===== config.mk =====
export PLATFORM = ihp-sg13g2
export DESIGN_NAME = rs_mult_div
export DESIGN_NICKNAME = d
export VERILOG_FILES = /design/src/rtl/rs_mult_div_pkg.sv /design/src/rtl/rs_mult_div_age.sv /design/src/rtl/rs_mult_div.sv
export SDC_FILE = /design/constraint.sdc
export NUM_CORES = 1
export LEC_CHECK = 0
export BUFFER_PORTS_ARGS = -buffer_cell sg13g2_buf_1
export CAP_MARGIN = 0
export CELL_PAD_IN_SITES_DETAIL_PLACEMENT = 0
export CELL_PAD_IN_SITES_GLOBAL_PLACEMENT = 1
export CORE_MARGIN = 25
export CORE_UTILIZATION = 44
export DETAILED_ROUTE_END_ITERATION = 10
export GPL_TIMING_DRIVEN = 0
export HOLD_SLACK_MARGIN = 0.05
export MAX_ROUTING_LAYER = Metal4
export PLACE_DENSITY = 0.81
export SYNTH_ARGS = -nofsm -noshare
export SYNTH_HDL_FRONTEND = slang
export SYNTH_SLANG_ARGS = --single-unit

===== constraint.sdc =====
create_clock -name clk -period 1.2 [get_ports clk]
set_input_delay 0.12 -clock clk [delete_from_list [all_inputs] [get_ports clk]]
set_output_delay 0.12 -clock clk [all_outputs]
set_load 0.03 [all_outputs]

===== src/rtl/rs_mult_div_pkg.sv =====
// Shared types for the multiply/divide reservation station: decoded control,
// station entry layout, issue payload and source-operand resolution at dispatch.
package rs_mult_div_pkg;

  localparam int RS_PHYS_REG_BITS = 6;
  localparam int RS_ROB_IDX_BITS  = 4;
  localparam int RS_NUM_ENTRIES   = 4;

  typedef struct packed {
    logic [6:0] opcode;
    logic [2:0] funct3;
    logic [6:0] funct7;
  } decode_info_t;

  typedef struct packed {
    logic                        valid;
    decode_info_t                info;
    logic [RS_PHYS_REG_BITS-1:0] rs1_paddr;
    logic [RS_PHYS_REG_BITS-1:0] rs2_paddr;
    logic                        rs1_rdy;
    logic                        rs2_rdy;
    logic [31:0]                 rs1_v;
    logic [31:0]                 rs2_v;
    logic [RS_PHYS_REG_BITS-1:0] rd_paddr;
    logic [RS_ROB_IDX_BITS-1:0]  rob_idx;
  } rs_md_entry_t;

  typedef struct packed {
    decode_info_t                info;
    logic [31:0]                 rs1_v;
    logic [31:0]                 rs2_v;
    logic [RS_PHYS_REG_BITS-1:0] rd_paddr;
    logic [RS_ROB_IDX_BITS-1:0]  rob_idx;
  } rs_md_issue_t;

  typedef struct packed {
    logic        rdy;
    logic [31:0] v;
  } src_t;

  // x0 reads as zero and is always ready; a matching broadcast in the dispatch
  // cycle supplies the value directly.
  function automatic src_t resolve_src(
    input logic [RS_PHYS_REG_BITS-1:0] tag,
    input logic                        rdy,
    input logic [31:0]                 v,
    input logic                        cdb_hit,
    input logic [RS_PHYS_REG_BITS-1:0] cdb_tag,
    input logic [31:0]                 cdb_v
  );
    src_t s;
    s.rdy = 1'b1;
    s.v   = v;
    if (!rdy) begin
      if (tag == '0) begin
        s.v = '0;
      end else if (cdb_hit && (tag == cdb_tag)) begin
        s.v = cdb_v;
      end else begin
        s.rdy = 1'b0;
        s.v   = '0;
      end
    end
    return s;
  endfunction

endpackage


===== src/rtl/rs_mult_div_age.sv =====
// Age matrix: older_q[i][j] set means entry i was allocated before entry j.
// Grants the single ready entry that no other ready entry is older than.
module rs_age_matrix #(
  parameter int NUM_ENTRIES = 4
) (
  input  logic                   clk,
  input  logic                   rst,
  input  logic [NUM_ENTRIES-1:0] alloc_i,
  input  logic [NUM_ENTRIES-1:0] free_i,
  input  logic [NUM_ENTRIES-1:0] ready_i,
  output logic [NUM_ENTRIES-1:0] grant_o
);

  logic [NUM_ENTRIES-1:0][NUM_ENTRIES-1:0] older_q, older_d;

  always_comb begin
    older_d = older_q;
    for (int i = 0; i < NUM_ENTRIES; i++) begin
      if (free_i[i]) older_d[i] = '0;
    end
    // A new entry is younger than every other slot.
    for (int k = 0; k < NUM_ENTRIES; k++) begin
      if (alloc_i[k]) begin
        older_d[k] = '0;
        for (int i = 0; i < NUM_ENTRIES; i++) begin
          if (i != k) older_d[i][k] = 1'b1;
        end
      end
    end
  end

  always_comb begin
    grant_o = '0;
    for (int i = 0; i < NUM_ENTRIES; i++) begin
      grant_o[i] = ready_i[i];
      for (int j = 0; j < NUM_ENTRIES; j++) begin
        if ((j != i) && ready_i[j] && older_q[j][i]) grant_o[i] = 1'b0;
      end
    end
  end

  always_ff @(posedge clk) begin
    if (rst) older_q <= '0;
    else     older_q <= older_d;
  end

endmodule


===== src/rtl/rs_mult_div.sv =====
// Reservation station for the mult/div unit: dispatch into the lowest free slot,
// CDB wakeup, oldest-ready select and a registered valid/ready issue stage.
// Handshake: a uop transfers to the FU on a rising edge where issue_valid && issue_ready;
// while issue_valid && !issue_ready the payload and issue_valid stay unchanged.
module rs_mult_div
  import rs_mult_div_pkg::*;
#(
  parameter int PHYS_REG_BITS = RS_PHYS_REG_BITS,
  parameter int ROB_IDX_BITS  = RS_ROB_IDX_BITS,
  parameter int NUM_ENTRIES   = RS_NUM_ENTRIES
) (
  input  logic                     clk,
  input  logic                     rst,
  input  logic                     flush,
  input  logic                     dispatch_valid,
  output logic                     dispatch_ready,
  input  decode_info_t             dispatch_info,
  input  logic [PHYS_REG_BITS-1:0] dispatch_rs1_paddr,
  input  logic [PHYS_REG_BITS-1:0] dispatch_rs2_paddr,
  input  logic                     dispatch_rs1_rdy,
  input  logic                     dispatch_rs2_rdy,
  input  logic [31:0]              dispatch_rs1_v,
  input  logic [31:0]              dispatch_rs2_v,
  input  logic [PHYS_REG_BITS-1:0] dispatch_rd_paddr,
  input  logic [ROB_IDX_BITS-1:0]  dispatch_rob_idx,
  input  logic                     cdb_valid,
  input  logic [PHYS_REG_BITS-1:0] cdb_paddr,
  input  logic [31:0]              cdb_data,
  output logic                     issue_valid,
  input  logic                     issue_ready,
  output decode_info_t             decode_info,
  output logic [31:0]              rs1_v,
  output logic [31:0]              rs2_v,
  output logic [PHYS_REG_BITS-1:0] rd_paddr,
  output logic [ROB_IDX_BITS-1:0]  rob_idx
);

  rs_md_entry_t entries_q [NUM_ENTRIES];
  rs_md_entry_t entries_d [NUM_ENTRIES];
  rs_md_entry_t new_entry, sel_entry;
  rs_md_issue_t out_q, out_d;
  logic         issue_valid_q, issue_valid_d;

  logic [NUM_ENTRIES-1:0] free_vec, ready_vec, alloc_oh, grant;
  logic                   cdb_hit, disp_fire, load;
  src_t                   src1, src2;

  always_comb begin
    for (int i = 0; i < NUM_ENTRIES; i++) begin
      free_vec[i]  = !entries_q[i].valid;
      ready_vec[i] = entries_q[i].valid && entries_q[i].rs1_rdy && entries_q[i].rs2_rdy;
    end
  end

  // Lowest set bit of the free vector picks the dispatch slot.
  assign alloc_oh       = free_vec & (~free_vec + NUM_ENTRIES'(1));
  assign dispatch_ready = |free_vec;
  assign cdb_hit        = cdb_valid && (cdb_paddr != '0);
  assign disp_fire      = dispatch_valid && dispatch_ready && !flush;
  assign load           = (|grant) && (!issue_valid_q || issue_ready) && !flush;

  rs_age_matrix #(.NUM_ENTRIES(NUM_ENTRIES)) u_age (
    .clk     (clk),
    .rst     (rst),
    .alloc_i (disp_fire ? alloc_oh : '0),
    .free_i  (load ? grant : '0),
    .ready_i (ready_vec),
    .grant_o (grant)
  );

  always_comb begin
    src1 = resolve_src(dispatch_rs1_paddr, dispatch_rs1_rdy, dispatch_rs1_v,
                       cdb_hit, cdb_paddr, cdb_data);
    src2 = resolve_src(dispatch_rs2_paddr, dispatch_rs2_rdy, dispatch_rs2_v,
                       cdb_hit, cdb_paddr, cdb_data);
    new_entry           = '0;
    new_entry.valid     = 1'b1;
    new_entry.info      = dispatch_info;
    new_entry.rs1_paddr = dispatch_rs1_paddr;
    new_entry.rs2_paddr = dispatch_rs2_paddr;
    new_entry.rs1_rdy   = src1.rdy;
    new_entry.rs2_rdy   = src2.rdy;
    new_entry.rs1_v     = src1.v;
    new_entry.rs2_v     = src2.v;
    new_entry.rd_paddr  = dispatch_rd_paddr;
    new_entry.rob_idx   = dispatch_rob_idx;
  end

  always_comb begin
    sel_entry = '0;
    for (int i = 0; i < NUM_ENTRIES; i++) begin
      if (grant[i]) sel_entry = entries_q[i];
    end
  end

  always_comb begin
    for (int i = 0; i < NUM_ENTRIES; i++) begin
      entries_d[i] = entries_q[i];
      if (cdb_hit && entries_q[i].valid) begin
        if (!entries_q[i].rs1_rdy && (entries_q[i].rs1_paddr == cdb_paddr)) begin
          entries_d[i].rs1_rdy = 1'b1;
          entries_d[i].rs1_v   = cdb_data;
        end
        if (!entries_q[i].rs2_rdy && (entries_q[i].rs2_paddr == cdb_paddr)) begin
          entries_d[i].rs2_rdy = 1'b1;
          entries_d[i].rs2_v   = cdb_data;
        end
      end
      if (load && grant[i])        entries_d[i].valid = 1'b0;
      if (disp_fire && alloc_oh[i]) entries_d[i]       = new_entry;
      if (flush)                   entries_d[i].valid = 1'b0;
    end
  end

  always_comb begin
    issue_valid_d = issue_valid_q && !issue_ready;
    out_d         = out_q;
    if (load) begin
      issue_valid_d  = 1'b1;
      out_d.info     = sel_entry.info;
      out_d.rs1_v    = sel_entry.rs1_v;
      out_d.rs2_v    = sel_entry.rs2_v;
      out_d.rd_paddr = sel_entry.rd_paddr;
      out_d.rob_idx  = sel_entry.rob_idx;
    end
    if (flush) issue_valid_d = 1'b0;
  end

  always_ff @(posedge clk) begin
    if (rst) begin
      for (int i = 0; i < NUM_ENTRIES; i++) entries_q[i] <= '0;
      issue_valid_q <= 1'b0;
      out_q         <= '0;
    end else begin
      for (int i = 0; i < NUM_ENTRIES; i++) entries_q[i] <= entries_d[i];
      issue_valid_q <= issue_valid_d;
      out_q         <= out_d;
    end
  end

  assign issue_valid = issue_valid_q;
  assign decode_info = out_q.info;
  assign rs1_v       = out_q.rs1_v;
  assign rs2_v       = out_q.rs2_v;
  assign rd_paddr    = out_q.rd_paddr;
  assign rob_idx     = out_q.rob_idx;

endmodule


---- Yosys cells after proc, flatten, opt, wreduce, memory -nomap -nowiden ----
Memories as Yosys holds them, arrays and structs flattened.
Index checks and enable logic that the tools add are counted.
cells by class
  $mul .................................... 0
  multiplexer cells ....................... 86
  bitwise gates (word level) .............. 6
  order comparisons ....................... 0
  shift operators ......................... 0
  equal/unequal tests ..................... 10
  $add $sub $neg .......................... 1
  reductions and logical operators ........ 85
  divide/modulo/power cells ............... 0
operators with widths
  kind                                         count
  two-way mux 106 bit                          8
  two-way mux 105 bit                          4
  two-way mux 32 bit                           12
  two-way mux 66 bit                           4
  two-way mux 33 bit                           2
  equality test 6 bit                          10
  logical AND 1 bit                            48
  two-way mux 1 bit                            47
  two-way mux 4 bit                            7
  nonzero test 3 bit                           6
  zero test 1 bit                              15
  zero test 6 bit                              2
  nonzero test 2 bit                           6
  OR reduction 2 bit                           4
  OR reduction 4 bit                           2
  nonzero test 6 bit                           1
  two-way mux 5 bit                            1
  adder 4 x 1 -> 4 bit, second input constant  1
  bitwise AND 4 bit                            1
  NOT 4 bit                                    1
  OR 1 bit                                     4
  two-way mux 3 bit                            1
  logical OR 1 bit                             1
storage, ports and cells
  input port bits ......................... 149
  word-level logic and storage cells ...... 209
  bits in latches ......................... 0
  bits in writable memories ............... 424
  output and inout port bits .............. 93
  flip-flop bits (word level) ............. 104
  memory bits (read-only) ................. 0
  memories ................................ 1
memory list
  memory     words  bits a word  rd ports  clocked after Yosys merged registers in  write ports  RTL line           RTL
  entries_q  4      106          4         0                                        4            rs_mult_div.sv:38  rs_md_entry_t entries_q [NUM_ENTRIES];

---- Longest topological paths before layout ----
Gate-level depths: netlist (run 1).
An unclocked memory read counts as a cell.
  depth in word-level cells ............... 15
  mapped depth ............................ 10

---- By module ----
From an unflattened synthesis (run 1), not the netlist that was laid out.
second synthesis, totals
  cells, all modules ...................... 3237
  area total of the unflattened synthesis .. 54229.8 um2
modules (own cells, without submodules)
  module         times used  cells an instance  area an instance (um2)  seq. area each (um2)
  rs_mult_div    1           3175               53168.6                 25278.2
  rs_age_matrix  1           62                 1061.3                  587.9

---- Worst setup path before layout (run 1) ----
OpenSTA, ideal clock, no wires.
  path kind ............................... reg2reg
  start point ............................. memory entries_q[0][105] (netlist bit)
  end point ............................... memory entries_q[3][24] (netlist bit)
  arrival time ............................ 1223 ps
  setup time .............................. 122 ps
  data required time ...................... 1078 ps
  clock period less this slack ............ 1346 ps
  path slack .............................. -146 ps
  stages on the path, launching flop included .. 11
  path through ............................ dfrbpq_1 buf_8 buf_16 nand3_1 or3_1 buf_4 or4_1 buf_4 buf_8 a221oi_1 nand3b_1
RTL lines
  element             RTL line
  start: declaration  rs_mult_div.sv:38

==> impl_metrics.tcl, run 1 <==
set metrics [dict create \
    port_buffers 194 \
    power.leakage_nw 3328 \
    postPlaceCellArea_um2 63570 \
    finalNonFillerCells 4994 \
    nets 5131 \
    worstPathRequired_ns 1.37 \
    clockBufferDepth 3 \
    die_y_um 406.2 \
    min_period_ns 1.960 \
    die-area_um2 165000 \
    drt-initial-drc-count 4091 \
    synth_top_cell_area_share_pct 46.33 \
    core_um2 125000 \
    grt_pass1_vias 33010 \
    avgSynthCellArea_um2 15.97 \
    status "finished, violations left" \
    wirelength_mm 227.3 \
    fill_cells 5127 \
    rsz0062_at_grt "true" \
    critPathMaxFanout 8 \
    holdPathStages 3 \
    clkTransAtPathRegs_ns 0.03 \
    end_kind "flip-flop" \
    initial_core_util_pct 44.65 \
    hold_start "dispatch_rs1_v[16]" \
    pin_count 242 \
    synthTopCellsByArea "dfrbpq_1, a21oi_1, nand2_1" \
    dpl.cell_count 4547 \
    syn_inst 3497 \
    die_w_um 406.2 \
    h-tree-depth 4 \
    utilization_pct 70.22 \
    min_period_over_period_pct 163.3 \
    r2r-end "rs1_v[31]$_SDFFE_PP0P_" \
    antenna_found_initial 0 \
    drv_cap 0 \
    netlist_area_um2 55830 \
    layout_setup_ws_ns -0.7602 \
    setup_viol 529 \
    dp_hpwl_mm 158.2 \
    gp_congestion 0.6517 \
    crit_arrival_ns 2.13 \
    hold_viol_final 0 \
    hp-class "input port to flip-flop" \
    drc 0 \
    worst_pin_slew_ns 0.4897 \
    slew_viol_final 0 \
    crit_type "flip-flop to flip-flop" \
    final_area_um2 87800 \
    fp-row-count 93 \
    synth_seq_area_share_pct 46.33 \
    diodes 0 \
    grt_pass1_wl_mm 299.0 \
    clock-sinks 528 \
    r2r_cells 14 \
    timing.rr.start "entries_q[3][105]$_SDFFE_PP0P_" \
    ant_nets 0 \
    grt_max_degree 17 \
    grt_util_all_layers_pct 22.78 \
    max_slew_margin_pct 80.47 \
    cts_tree "done" \
    clk-insertion-delay-late_ns 0.35 \
    synth.largest_area_cell "dfrbpq_1" \
    worst_ir_drop_vdd_uv 10830 \
    power_mw 45.63 \
    setup_tns_ns -234.32 \
    drt_first_pass_iters 6 \
    areaGrowthSynthToFinish_pct 57.26 \
    post-place-ws_ns -1.873 \
    startpoint_type "flip-flop" \
    cts_inserted_buffers 83 \
    dr_wl_metal3_mm 95.56 \
    violations "max-fanout violations, negative setup slack" \
    drv_fanout 1 \
    overflow 0 \
    hold_end "entries_q[0][58]$_SDFFE_PP0P_" \
    synth_warnings 1 \
    drive_gt1_share_pct 28.87 \
    wl_metal2_mm 101.6 \
    clockRootBuffer "buf_16" \
    skew_ns 0.01127 \
    rrSetupSlack_ns -0.76 \
    n_tap_cell 0 \
    vias_per_cell 7.004 \
    dr_wl_metal4_mm 30.14 \
    synth_seq_cells 528 \
    routedWlPerCell_um 45.51 \
    clock.fmax_ghz 0.5102 \
    ys_types 37 \
    whs_ns 0.1140 \
    vias 34980 \
    p_per_area_nw_per_um2 519.8 \
]
-- metal layers --
| metal | GRT usage, % | up-vias | share of wire [%] |
|---|---|---|---|
| Metal5 | - | - | 0 |
| Metal2 | 38.88 | 16790 | 45 |
| Metal3 | 25.79 | 3015 | 42 |
| Metal4 | 2.924 | 0 | 13 |
| Metal1 | - | 15180 | - |
-- cell usage in the layout (no fill, tap or decap), drive strengths merged, types with 80 or more instances in the layout --
cell and n:
nand3 135, a21o 92, nor3 80, nor2b 126
tiehi 528, nor2 95, dfrbpq 528, o21ai 278
inv 166, dlygate4sd3 84, nand2 442, a221oi 211
buf 1318, mux2 144, a21oi 387
-- final cells by class --
class | count | area [um^2] | area share (%)
inverters | 166 | 909.0 | 1.035
multi-input cells | 2370 | 27320 | 31.12
tie cells | 528 | 3832 | 4.364
flip-flops and latches | 528 | 25890 | 29.49
repair buffers | 902 | 17690 | 20.15
plain buffers | 403 | 7753 | 8.830
clock buffers | 97 | 4400 | 5.011
-- cells by family (layout without fill, tap and decap cells) --
logic type             Yosys count  after routing  synth area share, %
other                            1            528              0.01300
multiplexers                   144            144                4.680
buffers and inverters          598           1568                10.26
AND/OR/NAND/NOR               1182           1182                18.45
XOR/XNOR                        60             60                1.560
AO/OA/AOI/OAI                  984            984                18.71
flip-flops                     528            528                46.33
-- Yosys cell counts (all sizes together) --
cell    count
a221oi    211
a21o       92
xnor2      15
a21oi     387
and3       39
xor2       45
nor3       80
dfrbpq    528
nor2       95
nand2     442
and2       51
nand3     135
nand3b     17
o21ai     278
inv       166
a22oi      16
nor2b     126
nand4      57
buf       432
mux2      144
nand2b     20
or3         1
or4         3
tiehi       1
and4        9
or2        36
nor4       71
-- report_power, final --
| part | switching (mW) | internal [mW] |
|---|---|---|
| sequential | 0.0969 | 24.1 |
| combinational | 2.03 | 1.40 |
| clock | 6.23 | 11.7 |
-- worst max-delay path by stage --
stage               cells past startpoint                       endpoint  slack [ns]                            from
detailed placement                     13          rs2_v[3]$_SDFFE_PP0P_       -1.87  entries_q[2][105]$_SDFFE_PP0P_
global route                           14         rs1_v[29]$_SDFFE_PP0P_       -0.74  entries_q[0][105]$_SDFFE_PP0P_
floorplan                              10  entries_q[3][24]$_SDFFE_PP0P_       -0.08  entries_q[0][105]$_SDFFE_PP0P_
CTS                                    12    decode_info[6]$_SDFFE_PP0P_       -0.51   entries_q[1][75]$_SDFFE_PP0P_
global placement                        9  entries_q[1][64]$_SDFFE_PP0P_       -0.55                    cdb_paddr[0]
finish                                 14         rs1_v[31]$_SDFFE_PP0P_       -0.76  entries_q[3][105]$_SDFFE_PP0P_
-- state kept, by name (all words and copies together) (netlist names) --
register / cells
rob_idx: 4
u_age.older_q: 12
entries_q: 424
rs2_v: 32
issue_valid: 1
rs1_v: 32
rd_paddr: 6
decode_info: 17
-- critical path: stages (launching register included) --
cell      delay [ns]
dfrbpq_2        0.20
buf_8           0.08
buf_16          0.07
buf_1           0.06
nand4_1         0.16
and4_2          0.18
buf_2           0.09
nor4_2          0.25
buf_8           0.16
buf_16          0.09
buf_16          0.08
buf_16          0.07
buf_16          0.07
nor2b_2         0.03
a221oi_1        0.18
-- what timing repair did --
item | 4_1_cts | 5_1_grt
endpoints found under the hold margin | 206 | 0
resized for setup | 1499 | 526
cloned | 0 | 0
setup buffers | 209 | 118
pin swaps | 323 | 303
setup endpoints to repair | 529 | 529
hold buffers | 84 | 0
Note: power is estimated with default switching activity, not from simulation.
==> run 2: changes to the inputs <==
--- a/config.mk
+++ b/config.mk
@@ -13,7 +13,7 @@
 export CORE_UTILIZATION = 44
 export DETAILED_ROUTE_END_ITERATION = 10
 export GPL_TIMING_DRIVEN = 0
-export HOLD_SLACK_MARGIN = 0.05
+export HOLD_SLACK_MARGIN = 0.15
 export MAX_ROUTING_LAYER = Metal4
 export PLACE_DENSITY = 0.81
 export SYNTH_ARGS = -nofsm -noshare
==> run 2 against run 1 <==
- the run still ends with max-fanout violations, negative setup slack unresolved
- clock-buffer cell count unchanged
- cell count increased by 0.20%
- critical path type unchanged
- clock power about the same
- largest power group unchanged
- total power decreased by 0.44%
==> impl_metrics.tcl, run 2 (same netlist as run 1, synthesis figures left out) <==
set metrics [dict create \
    fill_cells 5307 \
    drt_first_pass_iters 6 \
    clk-insertion-delay-late_ns 0.35 \
    power.leakage_nw 3378 \
    utilization_pct 68.90 \
    drc 0 \
    overflow 0 \
    timing.rr.start "entries_q[0][75]$_SDFFE_PP0P_" \
    max_slew_margin_pct 81.70 \
    antenna_found_initial 0 \
    port_buffers 194 \
    hp-class "input port to flip-flop" \
    r2r_cells 13 \
    rrSetupSlack_ns -0.84 \
    end_kind "flip-flop" \
    crit_arrival_ns 2.22 \
    critPathMaxFanout 8 \
    slew_viol_final 0 \
    p_per_area_nw_per_um2 527.4 \
    worst_pin_slew_ns 0.4590 \
    grt_pass1_vias 33200 \
    final_area_um2 86150 \
    power_mw 45.43 \
    min_period_over_period_pct 169.7 \
    die_y_um 406.2 \
    drive_gt1_share_pct 25.20 \
    seqCellArea_um2 25880 \
    setup_tns_ns -234.52 \
    layout_setup_ws_ns -0.8366 \
    mostFrequentLayoutCell "tiehi" \
    postPlaceCellArea_um2 63570 \
    min_period_ns 2.037 \
    crit_type "flip-flop to flip-flop" \
    ant_nets 0 \
    status "finished, violations left" \
    fp-row-count 93 \
    rsz0062_at_grt "true" \
    drv_fanout 1 \
    core_um2 125000 \
    worst_ir_drop_vdd_uv 23600 \
    wirelength_mm 223.2 \
    worstPathRequired_ns 1.38 \
    die_w_um 406.2 \
    multi_input_area_um2 26460 \
    gp_congestion 0.6517 \
    crit_start "entries_q[0][75]$_SDFFE_PP0P_" \
    clockBufferDepth 3 \
    vias_per_cell 6.971 \
    clkTransAtPathRegs_ns 0.03 \
    grt_max_degree 17 \
    skew_ns 0.01322 \
    diodes 0 \
    largest_register "entries_q" \
    grt_pass1_wl_mm 300.3 \
    clockRootBuffer "buf_16" \
    grt_util_all_layers_pct 22.87 \
    hold_viol_final 0 \
    dr_wl_metal4_mm 29.33 \
    violations "max-fanout violations, negative setup slack" \
    setup_viol 529 \
    initial_core_util_pct 44.65 \
    cts_inserted_buffers 83 \
    cts_tree "done" \
    clock.fmax_ghz 0.4910 \
    clock-sinks 528 \
    pin_count 242 \
    drt-initial-drc-count 4218 \
    h-tree-depth 4 \
    nets 5141 \
    startpoint_type "flip-flop" \
    dr_wl_metal3_mm 95.10 \
    dp_hpwl_mm 158.2 \
    n_tap_cell 0 \
    areaGrowthSynthToFinish_pct 54.31 \
    die-area_um2 165000 \
    r2r-end "rs1_v[31]$_SDFFE_PP0P_" \
    final_cell_mix "tiehi, dfrbpq_1, buf_1" \
    drv_cap 0 \
    worstSetupEndpoint "rs1_v[31]$_SDFFE_PP0P_" \
    routedWlPerCell_um 44.60 \
    wl_metal2_mm 98.77 \
    vias 34880 \
    largest_reg_flops 424 \
]
## run 2: cell type report
| cell class | instances | area share (%) |
|---|---|---|
| buffer | 413 | 9.096 |
| clock buffer | 97 | 5.107 |
| inverter | 166 | 1.055 |
| multi-input combinational | 2370 | 30.71 |
| sequential | 528 | 30.04 |
| tie | 528 | 4.448 |
| timing repair buffer | 902 | 19.54 |
## run 2: how the worst min path moves through the flow
stage	startpoint	end	slack [ns]	cells after the start
global route	dispatch_rs1_rdy	entries_q[2][61]$_SDFFE_PP0P_	0.19	5
detailed placement	rs2_v[16]$_SDFFE_PP0P_	rs2_v[16]$_SDFFE_PP0P_	0.29	2
global placement	entries_q[1][1]$_SDFFE_PP0P_	entries_q[1][1]$_SDFFE_PP0P_	0.29	2
CTS	flush	entries_q[1][105]$_SDFFE_PP0P_	0.16	4
floorplan	dispatch_rob_idx[0]	entries_q[0][0]$_SDFFE_PP0P_	0.23	2
finish	dispatch_rs2_v[5]	entries_q[1][15]$_SDFFE_PP0P_	0.24	6
## run 2: per-layer routing
| layer | global-route usage, % | vias to the layer above | part of all wire (%) |
|---|---|---|---|
| Metal2 | 39.03 | 16800 | 44 |
| Metal5 | - | - | 0 |
| Metal4 | 2.962 | 0 | 13 |
| Metal1 | - | 15190 | - |
| Metal3 | 25.86 | 2891 | 43 |
## run 2: timing repair
action | in CTS | in global routing
setup buffers | 209 | 70
pin swaps | 323 | 153
hold buffers | 121 | 0
endpoints found under the setup margin | 529 | 529
resized for setup | 1499 | 248
endpoints found under the hold margin | 333 | 0
## run 2: power by group
| group | switching [mW] | total [mW] | internal (mW) |
|---|---|---|---|
| Clock | 6.17 | 17.9 | 11.7 |
| Sequential | 0.0918 | 24.2 | 24.1 |
| Combinational | 1.95 | 3.30 | 1.35 |
| Total | 8.21 | 45.4 | 37.2 |
## run 2: metrics by stage
| step | hold slack [ns] | setup WS (ns) | cells |
|---|---|---|---|
| 2_1_floorplan | 0.2258 | -0.07570 | 4024 |
| 4_1_cts | 0.1617 | -0.5087 | 4960 |
| 6_report | 0.2393 | -0.8366 | 5004 |
| 3_5_place_dp | 0.2905 | -1.873 | 4547 |
| 3_3_place_gp | 0.2867 | -0.5463 | 4218 |
| 5_1_grt | 0.1909 | -0.9019 | 5004 |
## run 2: critical path: stages (launching register included)
cell and delay [ns]:
dfrbpq_1 0.28, buf_8 0.15, nand4_1 0.19, and4_1 0.16, buf_8 0.09, buf_16 0.07, nor4_2 0.23, buf_8 0.16
buf_16 0.10, buf_16 0.09, buf_16 0.07, buf_16 0.07, nor2b_2 0.03, a221oi_1 0.16
==> run 3: changes to the inputs <==
--- a/config.mk
+++ b/config.mk
@@ -9,13 +9,15 @@
 export CAP_MARGIN = 0
 export CELL_PAD_IN_SITES_DETAIL_PLACEMENT = 0
 export CELL_PAD_IN_SITES_GLOBAL_PLACEMENT = 1
+export CORE_ASPECT_RATIO = 1.25
 export CORE_MARGIN = 25
 export CORE_UTILIZATION = 44
 export DETAILED_ROUTE_END_ITERATION = 10
 export GPL_TIMING_DRIVEN = 0
 export HOLD_SLACK_MARGIN = 0.15
 export MAX_ROUTING_LAYER = Metal4
-export PLACE_DENSITY = 0.81
+export PLACE_DENSITY = 0.85
+export SETUP_SLACK_MARGIN = 0.2
 export SYNTH_ARGS = -nofsm -noshare
 export SYNTH_HDL_FRONTEND = slang
 export SYNTH_SLANG_ARGS = --single-unit
==> run 3 against run 2 <==
- the flow still finishes with violations (max-fanout violations, negative setup slack)
- sequential cell count stayed put
- setup slack improved by 0.13 ns
- design area is 0.27% higher
- largest cell class unchanged
- total power rose by 0.13%
- cell count is 0.40% higher
==> impl_metrics.tcl, run 3 (same netlist as run 1, synthesis figures left out) <==
set metrics [dict create \
    drt-initial-drc-count 4494 \
    gp_congestion 0.6573 \
    areaGrowthSynthToFinish_pct 54.72 \
    vias 35730 \
    dp_hpwl_mm 163.8 \
    diodes 0 \
    overflow 0 \
    drt_first_pass_iters 5 \
    worst_pin_slew_ns 0.5401 \
    p_sw_mw 8.247 \
    final_cell_mix "tiehi, buf_1, dfrbpq_1" \
    initial_core_util_pct 44.69 \
    power_mw 45.49 \
    drive_gt1_share_pct 25.12 \
    cts_tree "done" \
    port_buffers 194 \
    die_w_um 368.6 \
    vias_per_cell 7.112 \
    clkPwrFrac_pct 39.3 \
    rsz0062_at_grt "true" \
    clock-sinks 528 \
    worstPathRequired_ns 1.38 \
    largest_register "entries_q" \
    hp-class "input port to flip-flop" \
    mostFrequentLayoutCell "tiehi" \
    cts_hold_buffers 125 \
    use_metal4_pct 4.674 \
    setup_viol 529 \
    power.leakage_nw 3377 \
    cts_inserted_buffers 83 \
    clock.fmax_ghz 0.5244 \
    fill_cells 5234 \
    core_um2 124900 \
    slew_viol_final 0 \
    violations "max-fanout violations, negative setup slack" \
    fp-row-count 104 \
    grt_pass1_wl_mm 289.9 \
    startpoint_type "flip-flop" \
    max_slew_margin_pct 78.46 \
    die-area_um2 165200 \
    die_y_um 448.3 \
    pin_count 242 \
    crit_arrival_ns 2.09 \
    end_kind "flip-flop" \
    routedWlPerCell_um 45.72 \
    grt_util_all_layers_pct 22.18 \
    critPathMaxFanout 8 \
    skew_ns 0.01018 \
    p_sw_share_pct 18.13 \
    antenna_found_initial 0 \
    whs_ns 0.2413 \
    clkTransAtPathRegs_ns 0.03 \
    worst_ir_drop_vdd_uv 22930 \
    clockBufferDepth 3 \
    top_usage_layer "Metal2" \
    drc 0 \
    ant_nets 0 \
    internal-power_mw 37.24 \
    multi_input_area_um2 26470 \
    n_tap_cell 0 \
    hold_viol_final 0 \
    wirelength_mm 229.7 \
    crit_type "flip-flop to flip-flop" \
    grt_pass1_vias 32010 \
    use_metal2_pct 39.17 \
    drv_cap 0 \
    grt_use_metal3_pct 22.60 \
    clockRootBuffer "buf_16" \
    p_per_area_nw_per_um2 526.7 \
    h-tree-depth 4 \
    min_period_over_period_pct 158.9 \
    min_period_ns 1.907 \
    grt_max_degree 17 \
    pwr-share-seq_pct 53.3 \
    drv_fanout 1 \
    seqCellArea_um2 25890 \
    status "finished, violations left" \
    largest_reg_flops 424 \
    nets 5161 \
    p_comb_share_pct 7.5 \
    layout_setup_ws_ns -0.7070 \
    clk-insertion-delay-late_ns 0.35 \
]
==> run 3: changes by cell type in the layout (fill, tap and decap cells not counted), moves of 6 or more <==
cell      delta
buf_2        +6
a21oi_2     +18
nor3_2      -10
nand2_2     +29
buf_4       -20
dfrbpq_1     -6
nand2_1     -29
a21oi_1     -18
dfrbpq_2     +6
nor2b_1     +20
nor2b_2     -20
nor3_1      +10
buf_16       +6
buf_1       +28
==> run 3: timing repair <==
item | in CTS | in global routing
setup buffers | 123 | 131
setup endpoints to repair | 529 | 531
resized for setup | 947 | 598
hold endpoints to repair | 337 | 1
pin swaps | 193 | 267
==> run 3: routing by layer <==
metal	up-vias	routed length, um
Metal5	-	0
Metal3	3442	87930
Metal4	0	41680
Metal1	15230	-
Metal2	17060	100100
==> run 3: worst max-delay path: stages, from the launching register on <==
cell      delay (ns)
dfrbpq_1        0.20
buf_8           0.10
buf_1           0.09
nand4_1         0.20
and4_1          0.18
buf_8           0.09
buf_16          0.08
nor4_2          0.15
buf_8           0.14
buf_16          0.11
buf_16          0.10
buf_16          0.06
nor2b_1         0.03
a221oi_1        0.18
==> run 3: layout make-up <==
| class | count | area share, % |
|---|---|---|
| multi-input cells | 2370 | 30.64 |
| flip-flops and latches | 528 | 29.98 |
| repair buffers | 903 | 18.43 |
| plain buffers | 432 | 10.37 |
| clock buffers | 97 | 5.094 |
| tie cells | 528 | 4.436 |
| inverters | 166 | 1.050 |
==> run 3: final timing paths <==
check | startpoint | to | slack, ns | cells after the start
worst max-delay path | entries_q[0][105]$_SDFFE_PP0P_ | rs1_v[3]$_SDFFE_PP0P_ | -0.71 | 13
worst min-delay path | dispatch_rs2_v[0] | entries_q[3][10]$_SDFFE_PP0P_ | 0.24 | 6
worst max register to register | entries_q[0][105]$_SDFFE_PP0P_ | rs1_v[3]$_SDFFE_PP0P_ | -0.71 | 13
worst min register to register | entries_q[3][89]$_SDFFE_PP0P_ | entries_q[3][89]$_SDFFE_PP0P_ | 0.29 | 2
==> run 3: power by group through the flow <==
stage	Sequential, mW	Combinational, mW	Clock, mW
after floorplan	24.4	1.31	0
after global placement	24.4	2.09	0
after detailed placement	24.4	2.29	0
after CTS	24.2	2.88	17.6
after global routing	24.2	3.53	18.3
final	24.2	3.39	17.9
==> run 3: stage by stage <==
stage / setup TNS, ns / utilization [%] / setup WS (ns) / instance area, um^2 / instances
2_1_floorplan: -7.415 / - / -0.07570 / 61210 / 4024
3_3_place_gp: -183.16 / 50.13 / -0.5264 / 62620 / 4218
3_5_place_dp: -554.20 / 52.05 / -1.852 / 65020 / 4548
4_1_cts: -140.93 / 63.90 / -0.4976 / 79820 / 4893
5_1_grt: -255.14 / 69.15 / -0.7219 / 86380 / 5024
6_report: -236.90 / 69.15 / -0.7070 / 86380 / 5024
